$ cat src/rtl/usb_tx_pkg.sv
// -----------------------------------------------------------------------------
// usb_tx_pkg
// Shared types and constants for the USB full-speed transmit path.
//   tx_state_t   : serializer state encoding
//   SYNC_BYTE    : default sync pattern, sent LSB-first (0000_0001 on the wire)
//   STUFF_LIMIT  : default run of 1s after which a stuff 0 is inserted
//   EOP_BITS     : number of SE0 bit periods in an end-of-packet
// -----------------------------------------------------------------------------
package usb_tx_pkg;

   typedef enum logic [2:0] {
      IDLE,
      SYNC,
      DATA,
      EOP,
      POST
   } tx_state_t;

   localparam int unsigned DEF_CLKS_PER_BIT = 8;
   localparam logic [7:0]  SYNC_BYTE        = 8'h80;
   localparam int unsigned STUFF_LIMIT      = 6;
   localparam int unsigned EOP_BITS         = 2;

endpackage

$ cat src/rtl/usb_tx_serializer_if.sv
// -----------------------------------------------------------------------------
// usb_tx_serializer_if
// Byte handshake between a packet source and the TX serializer.
//   tx_data  : packet byte
//   tx_valid : tx_data/tx_last valid
//   tx_last  : current byte is the final byte of the packet
//   tx_ready : byte consumed on a cycle where tx_valid && tx_ready
// master = byte source, slave = serializer.
// -----------------------------------------------------------------------------
interface usb_tx_serializer_if;

   logic [7:0] tx_data;
   logic       tx_valid;
   logic       tx_last;
   logic       tx_ready;

   modport master (
      output tx_data,
      output tx_valid,
      output tx_last,
      input  tx_ready
   );

   modport slave (
      input  tx_data,
      input  tx_valid,
      input  tx_last,
      output tx_ready
   );

endinterface

$ cat src/rtl/bit_timer.sv
// -----------------------------------------------------------------------------
// bit_timer
// Bit-period divider shared by the USB TX and RX paths.
//   clk     : system clock
//   rst     : synchronous active-high reset
//   enable  : count while high; counter is held at 0 while low
//   clk_cnt : position within the bit period, 0..CLKS_PER_BIT-1
//   strobe  : high on the last clock of each bit period while enabled
// -----------------------------------------------------------------------------
module bit_timer #(
   parameter int unsigned CLKS_PER_BIT = 8,
   parameter int unsigned CNT_W        = $clog2(CLKS_PER_BIT)
) (
   input  logic             clk,
   input  logic             rst,
   input  logic             enable,
   output logic [CNT_W-1:0] clk_cnt,
   output logic             strobe
);

   localparam logic [CNT_W-1:0] LAST_CNT = CNT_W'(CLKS_PER_BIT - 1);

   always_ff @(posedge clk) begin
      if (rst || !enable) begin
         clk_cnt <= '0;
      end else if (clk_cnt == LAST_CNT) begin
         clk_cnt <= '0;
      end else begin
         clk_cnt <= clk_cnt + 1'b1;
      end
   end

   assign strobe = enable && (clk_cnt == LAST_CNT);

endmodule

$ cat src/rtl/usb_tx_serializer.sv
// -----------------------------------------------------------------------------
// usb_tx_serializer
// Byte-to-bit stage of the USB full-speed transmitter, feeding the NRZI encoder.
// Prepends SYNC, shifts bytes out LSB-first with bit stuffing, then sends a
// two-bit EOP followed by one idle bit.
//   clk          : system clock
//   rst          : synchronous active-high reset (aborts a packet, no EOP)
//   tx           : byte handshake (tx_data, tx_valid, tx_last, tx_ready)
//   d_orig       : unencoded bit, stable for the whole bit period
//   shift_enable : strobe on the last clock of each bit period
//   eop          : drive SE0
//   sending      : SYNC/DATA/EOP in progress; low means idle J
//   busy         : high from packet start through the post-EOP idle bit
//   tx_underrun  : pulse when a byte was needed but tx_valid was low
// -----------------------------------------------------------------------------
module usb_tx_serializer
   import usb_tx_pkg::*;
#(
   parameter int unsigned CLKS_PER_BIT = usb_tx_pkg::DEF_CLKS_PER_BIT,
   parameter logic [7:0]  SYNC_BYTE    = usb_tx_pkg::SYNC_BYTE,
   parameter int unsigned STUFF_LIMIT  = usb_tx_pkg::STUFF_LIMIT
) (
   input  logic          clk,
   input  logic          rst,
   usb_tx_serializer_if.slave tx,
   output logic          d_orig,
   output logic          shift_enable,
   output logic          eop,
   output logic          sending,
   output logic          busy,
   output logic          tx_underrun
);

   localparam int unsigned CNT_W    = $clog2(CLKS_PER_BIT);
   localparam logic [2:0]  STUFF_AT = 3'(STUFF_LIMIT);
   localparam logic [1:0]  EOP_LAST = 2'(EOP_BITS - 1);

   tx_state_t  state, state_nx;
   logic [7:0] shreg, shreg_nx;
   logic [2:0] bit_idx, bit_idx_nx;
   logic [2:0] ones_cnt, ones_nx;
   logic [2:0] ones_inc;
   logic       stuff, stuff_nx;
   logic       last_byte, last_nx;
   logic [1:0] eop_cnt, eop_cnt_nx;
   logic       advance;
   logic       tx_ready_c;

   logic [CNT_W-1:0] clk_cnt;
   logic             strobe;

   bit_timer #(
      .CLKS_PER_BIT (CLKS_PER_BIT),
      .CNT_W        (CNT_W)
   ) u_bit_timer (
      .clk     (clk),
      .rst     (rst),
      .enable  (state != IDLE),
      .clk_cnt (clk_cnt),
      .strobe  (strobe)
   );

   assign shift_enable = strobe;
   assign busy         = (state != IDLE);
   assign ones_inc     = ones_cnt + 3'd1;
   assign tx.tx_ready  = tx_ready_c;

   always_ff @(posedge clk) begin
      if (rst) begin
         state     <= IDLE;
         shreg     <= SYNC_BYTE;
         bit_idx   <= '0;
         ones_cnt  <= '0;
         stuff     <= 1'b0;
         last_byte <= 1'b0;
         eop_cnt   <= '0;
      end else begin
         state     <= state_nx;
         shreg     <= shreg_nx;
         bit_idx   <= bit_idx_nx;
         ones_cnt  <= ones_nx;
         stuff     <= stuff_nx;
         last_byte <= last_nx;
         eop_cnt   <= eop_cnt_nx;
      end
   end

   always_comb begin
      state_nx    = state;
      shreg_nx    = shreg;
      bit_idx_nx  = bit_idx;
      ones_nx     = ones_cnt;
      stuff_nx    = stuff;
      last_nx     = last_byte;
      eop_cnt_nx  = eop_cnt;
      advance     = 1'b0;
      tx_ready_c  = 1'b0;
      tx_underrun = 1'b0;
      d_orig      = 1'b1;
      eop         = 1'b0;
      sending     = 1'b0;

      case (state)
         IDLE: begin
            // Preload SYNC so its bit 0 is on d_orig from the first SYNC clock.
            shreg_nx   = SYNC_BYTE;
            bit_idx_nx = '0;
            ones_nx    = '0;
            stuff_nx   = 1'b0;
            last_nx    = 1'b0;
            eop_cnt_nx = '0;
            if (tx.tx_valid) begin
               state_nx = SYNC;
            end
         end

         SYNC, DATA: begin
            sending = 1'b1;
            d_orig  = stuff ? 1'b0 : shreg[0];
            if (strobe) begin
               // A stuff period holds the payload: the bit that triggered it is
               // only retired (shifted out) on the stuff bit's own strobe.
               if (stuff) begin
                  ones_nx  = '0;
                  stuff_nx = 1'b0;
                  advance  = 1'b1;
               end else if (shreg[0]) begin
                  ones_nx = ones_inc;
                  if (ones_inc == STUFF_AT) begin
                     stuff_nx = 1'b1;
                  end else begin
                     advance = 1'b1;
                  end
               end else begin
                  ones_nx = '0;
                  advance = 1'b1;
               end

               if (advance) begin
                  if (bit_idx == 3'd7) begin
                     if ((state == SYNC) || !last_byte) begin
                        if (tx.tx_valid) begin
                           tx_ready_c = 1'b1;
                           shreg_nx   = tx.tx_data;
                           last_nx    = tx.tx_last;
                           bit_idx_nx = '0;
                           state_nx   = DATA;
                        end else begin
                           tx_underrun = 1'b1;
                           state_nx    = EOP;
                        end
                     end else begin
                        state_nx = EOP;
                     end
                  end else begin
                     shreg_nx   = {1'b0, shreg[7:1]};
                     bit_idx_nx = bit_idx + 3'd1;
                  end
               end
            end
         end

         EOP: begin
            eop     = 1'b1;
            sending = 1'b1;
            if (strobe) begin
               if (eop_cnt == EOP_LAST) begin
                  eop_cnt_nx = '0;
                  state_nx   = POST;
               end else begin
                  eop_cnt_nx = eop_cnt + 2'd1;
               end
            end
         end

         POST: begin
            if (strobe) begin
               state_nx = IDLE;
            end
         end

         default: begin
            state_nx = IDLE;
         end
      endcase
   end

   // The strobe must coincide with the final count of the bit period.
   strobe_at_last_count: assert property (
      @(posedge clk) disable iff (rst)
      shift_enable |-> (clk_cnt == CNT_W'(CLKS_PER_BIT - 1))
   );

endmodule

$ cat src/flat_wrapper.sv
// flat-port wrapper written by rule: the top's interface ports become plain ports
module usb_tx_serializer_flat import usb_tx_pkg::*;
#(
   parameter int unsigned CLKS_PER_BIT = usb_tx_pkg::DEF_CLKS_PER_BIT,
   parameter logic [7:0]  SYNC_BYTE    = usb_tx_pkg::SYNC_BYTE,
   parameter int unsigned STUFF_LIMIT  = usb_tx_pkg::STUFF_LIMIT
)
  (clk, rst, d_orig, shift_enable, eop, sending, busy, tx_underrun, tx_tx_data, tx_tx_valid, tx_tx_last, tx_tx_ready);
  usb_tx_serializer_if tx_i ();
  input  logic clk;
  input  logic rst;
  output logic d_orig;
  output logic shift_enable;
  output logic eop;
  output logic sending;
  output logic busy;
  output logic tx_underrun;
  input wire logic [$bits(tx_i.tx_data)-1:0] tx_tx_data;
  input wire logic [$bits(tx_i.tx_valid)-1:0] tx_tx_valid;
  input wire logic [$bits(tx_i.tx_last)-1:0] tx_tx_last;
  output wire logic [$bits(tx_i.tx_ready)-1:0] tx_tx_ready;
  assign tx_i.tx_data = tx_tx_data;
  assign tx_i.tx_valid = tx_tx_valid;
  assign tx_i.tx_last = tx_tx_last;
  assign tx_tx_ready = tx_i.tx_ready;
  usb_tx_serializer #(.CLKS_PER_BIT(CLKS_PER_BIT), .SYNC_BYTE(SYNC_BYTE), .STUFF_LIMIT(STUFF_LIMIT)) u_core (.clk(clk), .rst(rst), .tx(tx_i), .d_orig(d_orig), .shift_enable(shift_enable), .eop(eop), .sending(sending), .busy(busy), .tx_underrun(tx_underrun));
endmodule
$ cat config.mk
export PLATFORM = asap7
export DESIGN_NAME = usb_tx_serializer_flat
export DESIGN_NICKNAME = d
export VERILOG_FILES = /design/src/rtl/usb_tx_pkg.sv /design/src/rtl/usb_tx_serializer_if.sv /design/src/rtl/bit_timer.sv /design/src/rtl/usb_tx_serializer.sv /design/src/flat_wrapper.sv
export SDC_FILE = /design/constraint.sdc
export NUM_CORES = 1
export LEC_CHECK = 0
export ABC_CLOCK_PERIOD_IN_PS = 333
export BUFFER_PORTS_ARGS = -buffer_cell BUFx2_ASAP7_75t_R
export CORE_UTILIZATION = 55
export CORNER = BC
export DETAILED_ROUTE_END_ITERATION = 8
export HOLD_SLACK_MARGIN = 12.0
export PLACE_DENSITY = 0.77
export SLEW_MARGIN = 20
export SYNTH_ARGS = -nofsm -noshare
export SYNTH_HDL_FRONTEND = slang
export SYNTH_HIERARCHICAL = 1
export SYNTH_MINIMUM_KEEP_SIZE = 0
export SYNTH_SLANG_ARGS = --single-unit
$ cat constraint.sdc
# times in ps, capacitances in fF
create_clock -name clk -period 333 [get_ports clk]
set_clock_uncertainty 10 [all_clocks]
set_input_delay 49.95 -clock clk [delete_from_list [all_inputs] [get_ports clk]]
set_output_delay 49.95 -clock clk [all_outputs]
set_load 2 [all_outputs]
After elaboration in Yosys (flattened, before gate mapping) --
Index checks and enable logic that the tools add are counted.
Operators by class: add/subtract/negate cells 4, equal/unequal tests 19, muxes and demuxes 61, reduce and logical (&&, ||, !) cells 17
Operators with widths (number):
- $mux W3 | 15
- $mux W8 | 5
- $mux W1 | 32
- $pmux W8 S2 | 1
- $eq A3 B3 Y1 const B | 4
- $pmux W3 S2 | 2
- $pmux W3 S4 | 1
- $ne A2 B2 Y1 const B | 5
- $add A3 B1 Y3 const B | 3
- $ne A2 B1 Y1 const B | 4
- $reduce_and A7 Y1 | 1
- $eq A3 B2 Y1 const B | 2
- $ne A3 B3 Y1 const B | 2
- $reduce_and A6 Y1 | 1
- $reduce_and A5 Y1 | 1
- $mux W2 | 2
- $pmux W1 S2 | 2
- $pmux W2 S2 | 1
- $reduce_and A2 Y1 | 2
- $reduce_bool A2 Y1 | 2
- $reduce_or A2 Y1 | 2
- $eq A3 B1 Y1 const B | 1
- $logic_not A3 Y1 | 1
- $reduce_bool A3 Y1 | 1
- 6 further kinds | 8
Storage, ports and cells: register bits 24, word-level logic and storage cells 109

Depth between registers and ports, before layout --
Gate-level depths: netlist (run 1).
word-level depth 10, mapped depth 11, mapped depth without buffers 8

Cells and area by module --
The synthesis (run 1) kept the hierarchy.
Modules (own cells, without submodules):
- usb_tx_serializer | instances 1, cells each 157, area an instance 19.362 µm²
- bit_timer | instances 1, cells each 14, area an instance 1.881 µm²

Worst setup path after synthesis (run 1) --
Ideal clock, no wire load.
kind reg2reg, from register u_core.state[0], to register u_core.bit_idx[2], library setup time 15.2 ps, arrival 253.5 ps, data required time 307.8 ps, slack 54.3 ps, stages on the path, launching flop included 12, clock period less this slack 278.7 ps, cells stage by stage DFFHQNx1 BUFx6f AND3x4 INVx1 AND4x2 OA211x2 OR2x2 BUFx6f OA21x2 BUFx6f AND3x1 OA211x2
On the way: cells in the longest elaborated chain, start to end 4
Ends and longest elaborated chain:
- start, declared | RTL line usb_tx_serializer.sv:38 | tx_state_t state, state_nx;
- start signal, assigned | RTL line usb_tx_serializer.sv:78 | state <= state_nx;
- $reduce_bool A3 Y1
- named net busy | RTL line flat_wrapper.sv:16 | output logic busy;
- $logic_and A1 B1 Y1 | RTL line bit_timer.sv:33 | assign strobe = enable && (clk_cnt == LAST_CNT);
- named net shift_enable | RTL line flat_wrapper.sv:13 | output logic shift_enable;
- $ne A2 B2 Y1 (no source line)
- $reduce_and A5 Y1 (no source line)
- end signal, assigned | RTL line usb_tx_serializer.sv:80 | bit_idx <= bit_idx_nx;
- end, declared | RTL line usb_tx_serializer.sv:40 | logic [2:0] bit_idx, bit_idx_nx;
The timed path passes the listed nets, and every way through them passes these cells. A chain may end at the register's enable or synchronous reset.

Final worst setup path (run 1) --
from register u_core.state[0], to output port tx_tx_ready
On the way: cells in the longest elaborated chain, start to end 7
Ends and longest elaborated chain:
- $eq A3 B1 Y1 | RTL line usb_tx_serializer.sv:103, usb_tx_serializer.sv:141
- $logic_or A1 B1 Y1 | RTL line usb_tx_serializer.sv:141 | if ((state == SYNC) || !last_byte) begin
- $mux W1 | RTL line usb_tx_serializer.sv:141
- $mux W1 | RTL line usb_tx_serializer.sv:140 | if (bit_idx == 3'd7) begin
- $mux W1 | RTL line usb_tx_serializer.sv:139 | if (advance) begin
- $mux W1 | RTL line usb_tx_serializer.sv:120 | if (strobe) begin
- $mux W1 (*) | RTL line usb_tx_serializer.sv:103 | case (state)
- end, declared | RTL line flat_wrapper.sv:21 | output wire logic [$bits(tx_i.tx_ready)-1:0] tx_tx_ready;
Every way passes the cells marked *; elsewhere a longest branch is shown, timed or not.

==> impl_metrics.ini, run 1 <==
[clock_tree]
root_driver = BUFx2
hold_buffers = 0
cts_buffers = 3
clkTransAtPathRegs_ps = 31
cts_resized = 0
clock-sinks = 24
clk-insertion-delay-late_ps = 37
htree_num_levels = 1
maximum_clock_path_buffer_count = 2
post-cts-setup-buffers = 0
cts_tree = built

[power]
p_total_uw = 458
p_leak_nw = 14.4
powerDensity_mw_per_mm2 = 19700
irDropWorstVdd_v = 0.00601

[global_route]
track_usage_pct = 7.11
grt_first_pass_wirelength_um = 629
first_global_vias = 1481
global_route.overflow_total = 0
grt_max_degree = 19

[worst_setup_path]
critPathCaptureType = primary output
critPathKind = register to primary output
critical_path.reg2reg.endpoint = u_core/bit_idx[0]$_SDFFE_PP0P_
crit_path_largest_cell_delay_ps = 60
timing.critical_path.from = u_core/state[0]$_SDFFE_PP0P_
worstPathCellList = AND3x4, INVx1, AND4x2, AND4x1, AND3x1, BUFx2
startpoint_of_the_lowest_slack_register_to_register_path = u_core/state[0]$_SDFFE_PP0P_
critical_path.startpoint_type = register
r2r_slack_ps = 46
worstPathMaxFanout = 8
critPathCapture = tx_tx_ready
timing.critical_path.max_delay_family = simple AND/OR/NAND/NOR gates
timing.critical_path.depth = 6
r2r_cells = 8
slowest_stage = DFFHQNx1
timing.critical_path.required_ps = 273
crit_arrival_ps = 247
worstPathBufferInverterCount = 2

[placed_design]
detailedPlacementHpwl_um = 268
port_buffers = 18
gpl.final_weighted_congestion = 0.472
dpl_cell_area_um2 = 22.9

[outcome]
status = finished clean

[synthesis]
synth.ff_latch_count = 24
asyncSetResetFlopFracSynth_pct = 0
synth-seq-area-share_pct = 32.9
synthesis.nets = 183
synthFlopType = DFFHQNx1
synthDistinctLibCells = 35
synthesis.instances = 171
yosysWarningCount = 34
post_synth.cell_area_avg_um2 = 0.124
synth.cell_area_um2 = 21.2

[floorplanning]
chipWidth_um = 8.21
die_h_um = 8.21
rows = 22
floorplan.initialDensity_pct = 58.1
design.portCount = 19
coreArea_um2 = 36.6
die_area_um2 = 67.5

[job]
drv_cap = 0

[sta]
timing.final.crit_share_pct = 92.3
setup-tns-final_ps = 0
timing_max_transition_violations_final = 0
slew_headroom_pct = 71.0
period_minus_slack_ps = 307
timing.fmax_mhz = 3250
final-setup-viol-count = 0
unrepaired_setup_endpoints_after_global_routing = no
timing_worst_slew_pin_value_ps = 92.8
final_hold_viol_count = 0

[detailed_routing]
via_count = 1525
route.detailed.drc = 0
avgRoutedWirePerCell_um = 1.56
dr.pass1.iters = 3
number_of_drc_markers_in_iteration_0 = 76
route.detailed.vias_per_inst = 6.66
detail-route-antenna-nets = 0
wirelength_um = 357

[cells_and_area]
nNetsFinal = 198
finish.instance_area_um2 = 23.2
final_util_pct = 63.6
diodes = 0
share_of_layout_cells_above_drive_strength_1_pct = 35.1
area_growth_syn_to_layout_pct = 9.40

[min_path]
holdCritPathClass = primary input to register
## power by group
| part | internal, mW | switching [mW] |
|---|---|---|
| sequential | 0.138 | 0.0205 |
| combinational | 0.110 | 0.137 |
| clock | 0.0196 | 0.0335 |
## how the worst min path moves through the flow
stage | startpoint | to | depth (start not counted)
after floorplan | u_core/stuff$_SDFFE_PP0P_ | u_core/stuff$_SDFFE_PP0P_ | 1
after global placement | u_core/eop_cnt[1]$_SDFFE_PP0P_ | u_core/eop_cnt[1]$_SDFFE_PP0P_ | 2
after detailed placement | u_core/eop_cnt[1]$_SDFFE_PP0P_ | u_core/eop_cnt[1]$_SDFFE_PP0P_ | 2
after CTS | tx_tx_last | u_core/last_byte$_SDFFE_PP0P_ | 3
after global routing | tx_tx_last | u_core/last_byte$_SDFFE_PP0P_ | 3
final | tx_tx_last | u_core/last_byte$_SDFFE_PP0P_ | 3
## per-layer routing
| layer | GRT usage (%) | routed length, um | part of all wire [%] |
|---|---|---|---|
| M3 | 13.5 | 164 | 46 |
| M5 | 2.13 | 11 | 3.1 |
| M7 | 0 | 0 | 0 |
| M4 | 2.03 | 28 | 7.8 |
| M6 | 0 | 0 | 0 |
| M2 | 17.1 | 153 | 43 |
## cell usage in the layout, fill, tap and decap left out, types with 3 or more instances in the layout
master and count:
DFFHQNx1 24, AND2x2 8, OA211x2 4, AND3x1 9
OA21x2 4, INVx1 15, BUFx2 21, AND4x2 3
NOR2x1 23, OR2x2 4, AND5x1 3, AO21x1 17
INVx2 4, NAND3x1 3, AO21x2 7, AND4x1 11
## final cells by class
class,instances,area [um^2]
inverters,19,0.889
flip-flops and latches,24,7.00
well taps,44,1.28
fillers,200,13.3
repair buffers,20,1.49
multi-input cells,118,12.2
clock buffers,4,0.335
## registers in the layout, indices dropped and copies added, names as in the netlist
| name | count |
|---|---|
| u_core/shreg | 8 |
| u_core/stuff | 1 |
| u_core/state | 3 |
| u_core/ones_cnt | 3 |
| u_core/bit_idx | 3 |
| u_core/eop_cnt | 2 |
| u_core/last_byte | 1 |
| u_core/u_bit_timer/clk_cnt | 3 |
## stage by stage
stage,hold slack (ps),setup slack [ps],std cells
2_1_floorplan,29.1,54.3,171
3_3_place_gp,30.3,51.9,225
3_5_place_dp,31.3,45.7,225
4_1_cts,25.1,25.7,229
5_1_grt,24.5,16.8,229
6_report,26.4,25.7,229
## cell usage after synthesis, types with 2 or more instances
cell type  number  area, um^2
AND2x2          8       0.700
AND3x1          9       0.787
AND4x1         11        1.12
AND4x2          3       0.350
AND5x1          3       0.350
AO21x1         17        1.49
AO21x2          7       0.714
AOI211x1        2       0.350
BUFx2           4       0.292
BUFx6f          5       0.729
DFFHQNx1       24        7.00
INVx1          15       0.656
INVx2           4       0.233
NAND2x2         2       0.292
NAND3x1         3       0.481
NOR2x1         23        2.01
OA211x2         4       0.467
OA21x2          4       0.408
OAI21x1         2       0.233
OR2x2           4       0.350
OR3x1           2       0.175
XNOR2x2         2       0.321
## logic make-up after synthesis
family / count (synthesis) / share of synthesized area [%]
XOR/XNOR: 4 / 3.09
AO/OA/AOI/OAI: 40 / 19.7
AND/OR/NAND/NOR: 74 / 34.9
buffers and inverters: 29 / 9.40
flip-flops: 24 / 32.9
## worst reg2reg max path, delay by kind of cell, from the launching register on
kind | cells | stage delay, ps
compound gates | 3 | 70
buf+inv | 1 | 17
flops | 1 | 60
simple gates | 4 | 125
(Power assumes the default switching activity.)
==> inputs of run 2 (changes only) <==
Settings changed: RECOVER_POWER set to 25.
==> impl_metrics.ini, run 2 (synthesized netlist as in run 1, its figures left out) <==
[worst_setup_path]
crit_top_cell = AND4x1
worstPathCellList = AND3x4, INVx1, AND4x1, AND4x1, AND3x1, BUFx2
slowest_stage = DFFHQNx1
critPathKind = register to primary output
critPathCaptureType = primary output
crit_path_largest_cell_delay_ps = 60
critical_path.startpoint_type = register
timing.critical_path.required_ps = 273
worstPathMaxFanout = 8
crit_arrival_ps = 254

[cells_and_area]
flip_flop_count_of_the_largest_register_all_copies_and_words_added = 8
diodes = 0
nNetsFinal = 198
share_of_layout_cells_above_drive_strength_1_pct = 34.6
regMostFlops = u_core/shreg
layout_commonest_cell = DFFHQNx1
mostFrequentLayoutCells = DFFHQNx1, NOR2x1, BUFx2
area_growth_syn_to_layout_pct = 9.27

[placed_design]
detailedPlacementHpwl_um = 268
port_buffers = 18
gpl.final_weighted_congestion = 0.472

[clock_tree]
root_driver = BUFx2
maximum_clock_path_buffer_count = 2
cts_tree = built
post-cts-setup-buffers = 0
cts_buffers = 3
htree_num_levels = 1
clkTransAtPathRegs_ps = 31
clock-sinks = 24
clk-insertion-delay-late_ps = 37
cts_resized = 0
hold_buffers = 0

[detailed_routing]
via_count = 1522
dr.pass1.iters = 3
route.detailed.vias_per_inst = 6.65
wirelength_um = 358
detail-route-antenna-nets = 0
avgRoutedWirePerCell_um = 1.56
route.detailed.drc = 0
number_of_drc_markers_in_iteration_0 = 68

[power]
irDropWorstVdd_v = 0.00598
p_leak_nw = 14.3
powerDensity_mw_per_mm2 = 19700

[sta]
timing_worst_slew_pin_value_ps = 92.8
unrepaired_setup_endpoints_after_global_routing = no
final-setup-viol-count = 0
setup-tns-final_ps = 0
period_minus_slack_ps = 313
timing.final.crit_share_pct = 94.1
final_hold_viol_count = 0
timing_max_transition_violations_final = 0
slew_headroom_pct = 71.0
timing.fmax_mhz = 3190
worst_hold_slack_ps = 26.6

[min_path]
holdCritPathClass = primary input to register

[floorplanning]
rows = 22
die_area_um2 = 67.5
floorplan.initialDensity_pct = 58.1
coreArea_um2 = 36.6
chipWidth_um = 8.21
design.portCount = 19
die_h_um = 8.21

[global_route]
global_route.overflow_total = 0
globalRoutem2Util_pct = 17.1
most_crowded_layer_after_global_routing = M2
grt_util_m3_pct = 13.5
track_usage_pct = 7.11
first_global_vias = 1481
grt_first_pass_wirelength_um = 629
grt_max_degree = 19
m4_usage_pct = 2.03

[outcome]
status = finished clean

[job]
drv_cap = 0
run 2: changes by cell type in the layout (fill, tap and decap cells not counted):
| cell | before | now |
|---|---|---|
| AND4x1 | 11 | 12 |
| AND4x2 | 3 | 2 |
| BUFx2 | 21 | 22 |
| BUFx3 | 2 | 1 |
run 2: power by group:
group	leakage (nW)	internal, mW	switching (mW)	total [mW]
Clock	0.217	0.0196	0.0335	0.0530
Combinational	10.2	0.109	0.137	0.246
Sequential	3.92	0.138	0.0205	0.159
Total	14.3	0.267	0.191	0.457
run 2: worst paths after layout:
kind         cells past startpoint  slack [ps]                             end                      startpoint
max                              6          20                     tx_tx_ready    u_core/state[0]$_SDFFE_PP0P_
max reg2reg                      8          38    u_core/shreg[7]$_SDFFE_PP1P_    u_core/state[0]$_SDFFE_PP0P_
min                              3          27   u_core/last_byte$_SDFFE_PP0P_                      tx_tx_last
min reg2reg                      2          32  u_core/eop_cnt[1]$_SDFFE_PP0P_  u_core/eop_cnt[1]$_SDFFE_PP0P_
run 2: cell type report:
type / instances / area, um^2
well taps: 44 / 1.28
clock buffers: 4 / 0.335
multi-input cells: 118 / 12.2
inverters: 19 / 0.889
fillers: 199 / 13.4
repair buffers: 20 / 1.47
flip-flops and latches: 24 / 7.00
run 2: critical path, delay by kind of cell, from the launching register on:
| family | cells | cell delay, ps |
|---|---|---|
| buffers and inverters | 2 | 32 |
| DFF | 1 | 60 |
| and+or+nand+nor | 4 | 124 |
run 2: per-stage QoR:
stage	power, mW	worst slack [ps]	utilization, %	cells	instance area, um^2
after floorplan	0.399	54.3	-	171	21.2
after global placement	0.406	51.9	62.6	225	22.9
after detailed placement	0.408	45.7	62.6	225	22.9
after CTS	0.459	25.7	63.6	229	23.2
after global routing	0.473	9.72	63.5	229	23.2
final	0.457	19.6	63.5	229	23.2
run 2: metal layers:
| layer | part of all wire (%) | up-vias | routed length, um |
|---|---|---|---|
| M3 | 46 | 71 | 163 |
| M4 | 7.5 | 12 | 27 |
| M1 | - | 621 | - |
| M6 | 0 | 0 | 0 |
| M2 | 43 | 818 | 155 |
| M5 | 3.1 | 0 | 11 |
| M7 | 0 | - | 0 |
==> inputs of run 3 (changes only) <==
Settings changed: ABC_CLOCK_PERIOD_IN_PS 333 to 385, CORE_MARGIN set to 1.5, REMOVE_ABC_BUFFERS set to 1.
Clock period 333 ps to 385 ps, I/O delays scaled along.
==> impl_metrics.ini, run 3 (synthesized netlist as in run 1, its figures left out) <==
[cells_and_area]
num-fill-cells = 205
share_of_layout_cells_above_drive_strength_1_pct = 33.3
diodes = 0
nNetsFinal = 197
flip_flop_count_of_the_largest_register_all_copies_and_words_added = 8
final_util_pct = 62.6
mostFrequentLayoutCells = DFFHQNx1, NOR2x1, BUFx2
layout_commonest_cell = DFFHQNx1
area_growth_syn_to_layout_pct = 7.82
regMostFlops = u_core/shreg

[job]
drv_cap = 0

[sta]
final-setup-viol-count = 0
period_minus_slack_ps = 318
timing.fmax_mhz = 3140
setup-tns-final_ps = 0
timing_max_transition_violations_final = 0
slew_headroom_pct = 69.8
layout_setup_ws_ps = 66.8
timing_worst_slew_pin_value_ps = 96.5
unrepaired_setup_endpoints_after_global_routing = no
timing.final.crit_share_pct = 82.6
final_hold_viol_count = 0
worst_hold_slack_ps = 31.4

[outcome]
status = finished clean

[clock_tree]
cts_buffers = 3
clock-sinks = 24
cts_tree = built
clkTransAtPathRegs_ps = 29
hold_buffers = 0
post-cts-setup-buffers = 0
htree_num_levels = 1
clk-insertion-delay-late_ps = 36
maximum_clock_path_buffer_count = 2
root_driver = BUFx2
cts_resized = 0

[floorplanning]
chipWidth_um = 9.21
floorplan.initialDensity_pct = 58.1
coreArea_um2 = 36.6
die_area_um2 = 84.9
rows = 22
design.portCount = 19
die_h_um = 9.21

[worst_setup_path]
critPathKind = register to primary output
timing.critical_path.required_ps = 317
worstPathMaxFanout = 8
crit_arrival_ps = 250
critical_path.startpoint_type = register
critPathCaptureType = primary output

[placed_design]
gpl.final_weighted_congestion = 0.468
detailedPlacementHpwl_um = 283
pre_cts_slack_ps = 99.6
port_buffers = 18

[global_route]
grt_max_degree = 19
global_route.overflow_total = 0
first_global_vias = 1392
track_usage_pct = 5.37
grt_first_pass_wirelength_um = 612

[detailed_routing]
number_of_drc_markers_in_iteration_0 = 40
via_count = 1513
drt-m2-wl_um = 158
detail-route-antenna-nets = 0
routed-wl-m4_um = 22
route.detailed.drc = 0
wirelength_um = 368
avgRoutedWirePerCell_um = 1.62
dr.pass1.iters = 2
route.m3.wl_um = 174
route.detailed.vias_per_inst = 6.67

[power]
irDropWorstVdd_v = 0.00492
p_leak_nw = 14.0
powerDensity_mw_per_mm2 = 16600

[min_path]
holdCritPathClass = register to register
[run 3: cell types whose count changed in the layout (fill, tap and decap cells not counted), sizes merged]
cell,previous run,this run
BUF,24,22
[run 3: metal layers]
layer,vias to the layer above,global-route usage (%),part of all wire (%)
M1,618,-,-
M2,807,12.4,43
M6,0,0,0
M3,74,10.5,47
M4,14,1.37,6.0
M7,-,0,0
M5,0,1.71,3.3
[run 3: power breakdown]
part / switching [mW] / internal [mW]
registers: 0.0205 / 0.120
logic: 0.114 / 0.0896
clock network: 0.0273 / 0.0107
[run 3: critical path, stage by stage, from the launching register on]
cell and delay [ps]:
DFFHQNx1 60, AND3x1 26, INVx1 19, AND4x1 42, AND4x1 32, AND3x1 19
BUFx2 15
[run 3: final cells by class]
cell class | count | area, um^2 | share of cell area [%]
Multi-Input combinational cell | 118 | 12.1 | 52.9
Sequential cell | 24 | 7.00 | 30.6
Clock buffer | 3 | 0.219 | 0.955
Tap cell | 44 | 1.28 | 5.60
Inverter | 19 | 0.889 | 3.88
Timing Repair Buffer | 19 | 1.40 | 6.11
[run 3: metrics by stage]
step | cell area (um^2) | total power [mW] | std cells
6_report | 22.9 | 0.381 | 227
5_1_grt | 22.9 | 0.394 | 227
4_1_cts | 23.0 | 0.386 | 227
3_5_place_dp | 22.8 | 0.350 | 224
3_3_place_gp | 22.8 | 0.348 | 224
2_1_floorplan | 20.1 | 0.319 | 161
[run 3: path summary, 6_finish.rpt]
check / startpoint / slack, ps / to / depth (start not counted)
worst max-delay path: u_core/state[1]$_SDFFE_PP0P_ / 67 / tx_underrun / 6
worst min-delay path: u_core/eop_cnt[1]$_SDFFE_PP0P_ / 31 / u_core/eop_cnt[1]$_SDFFE_PP0P_ / 2
worst max register to register: u_core/state[2]$_SDFFE_PP0P_ / 79 / u_core/shreg[7]$_SDFFE_PP1P_ / 9
worst min register to register: u_core/eop_cnt[1]$_SDFFE_PP0P_ / 31 / u_core/eop_cnt[1]$_SDFFE_PP0P_ / 2
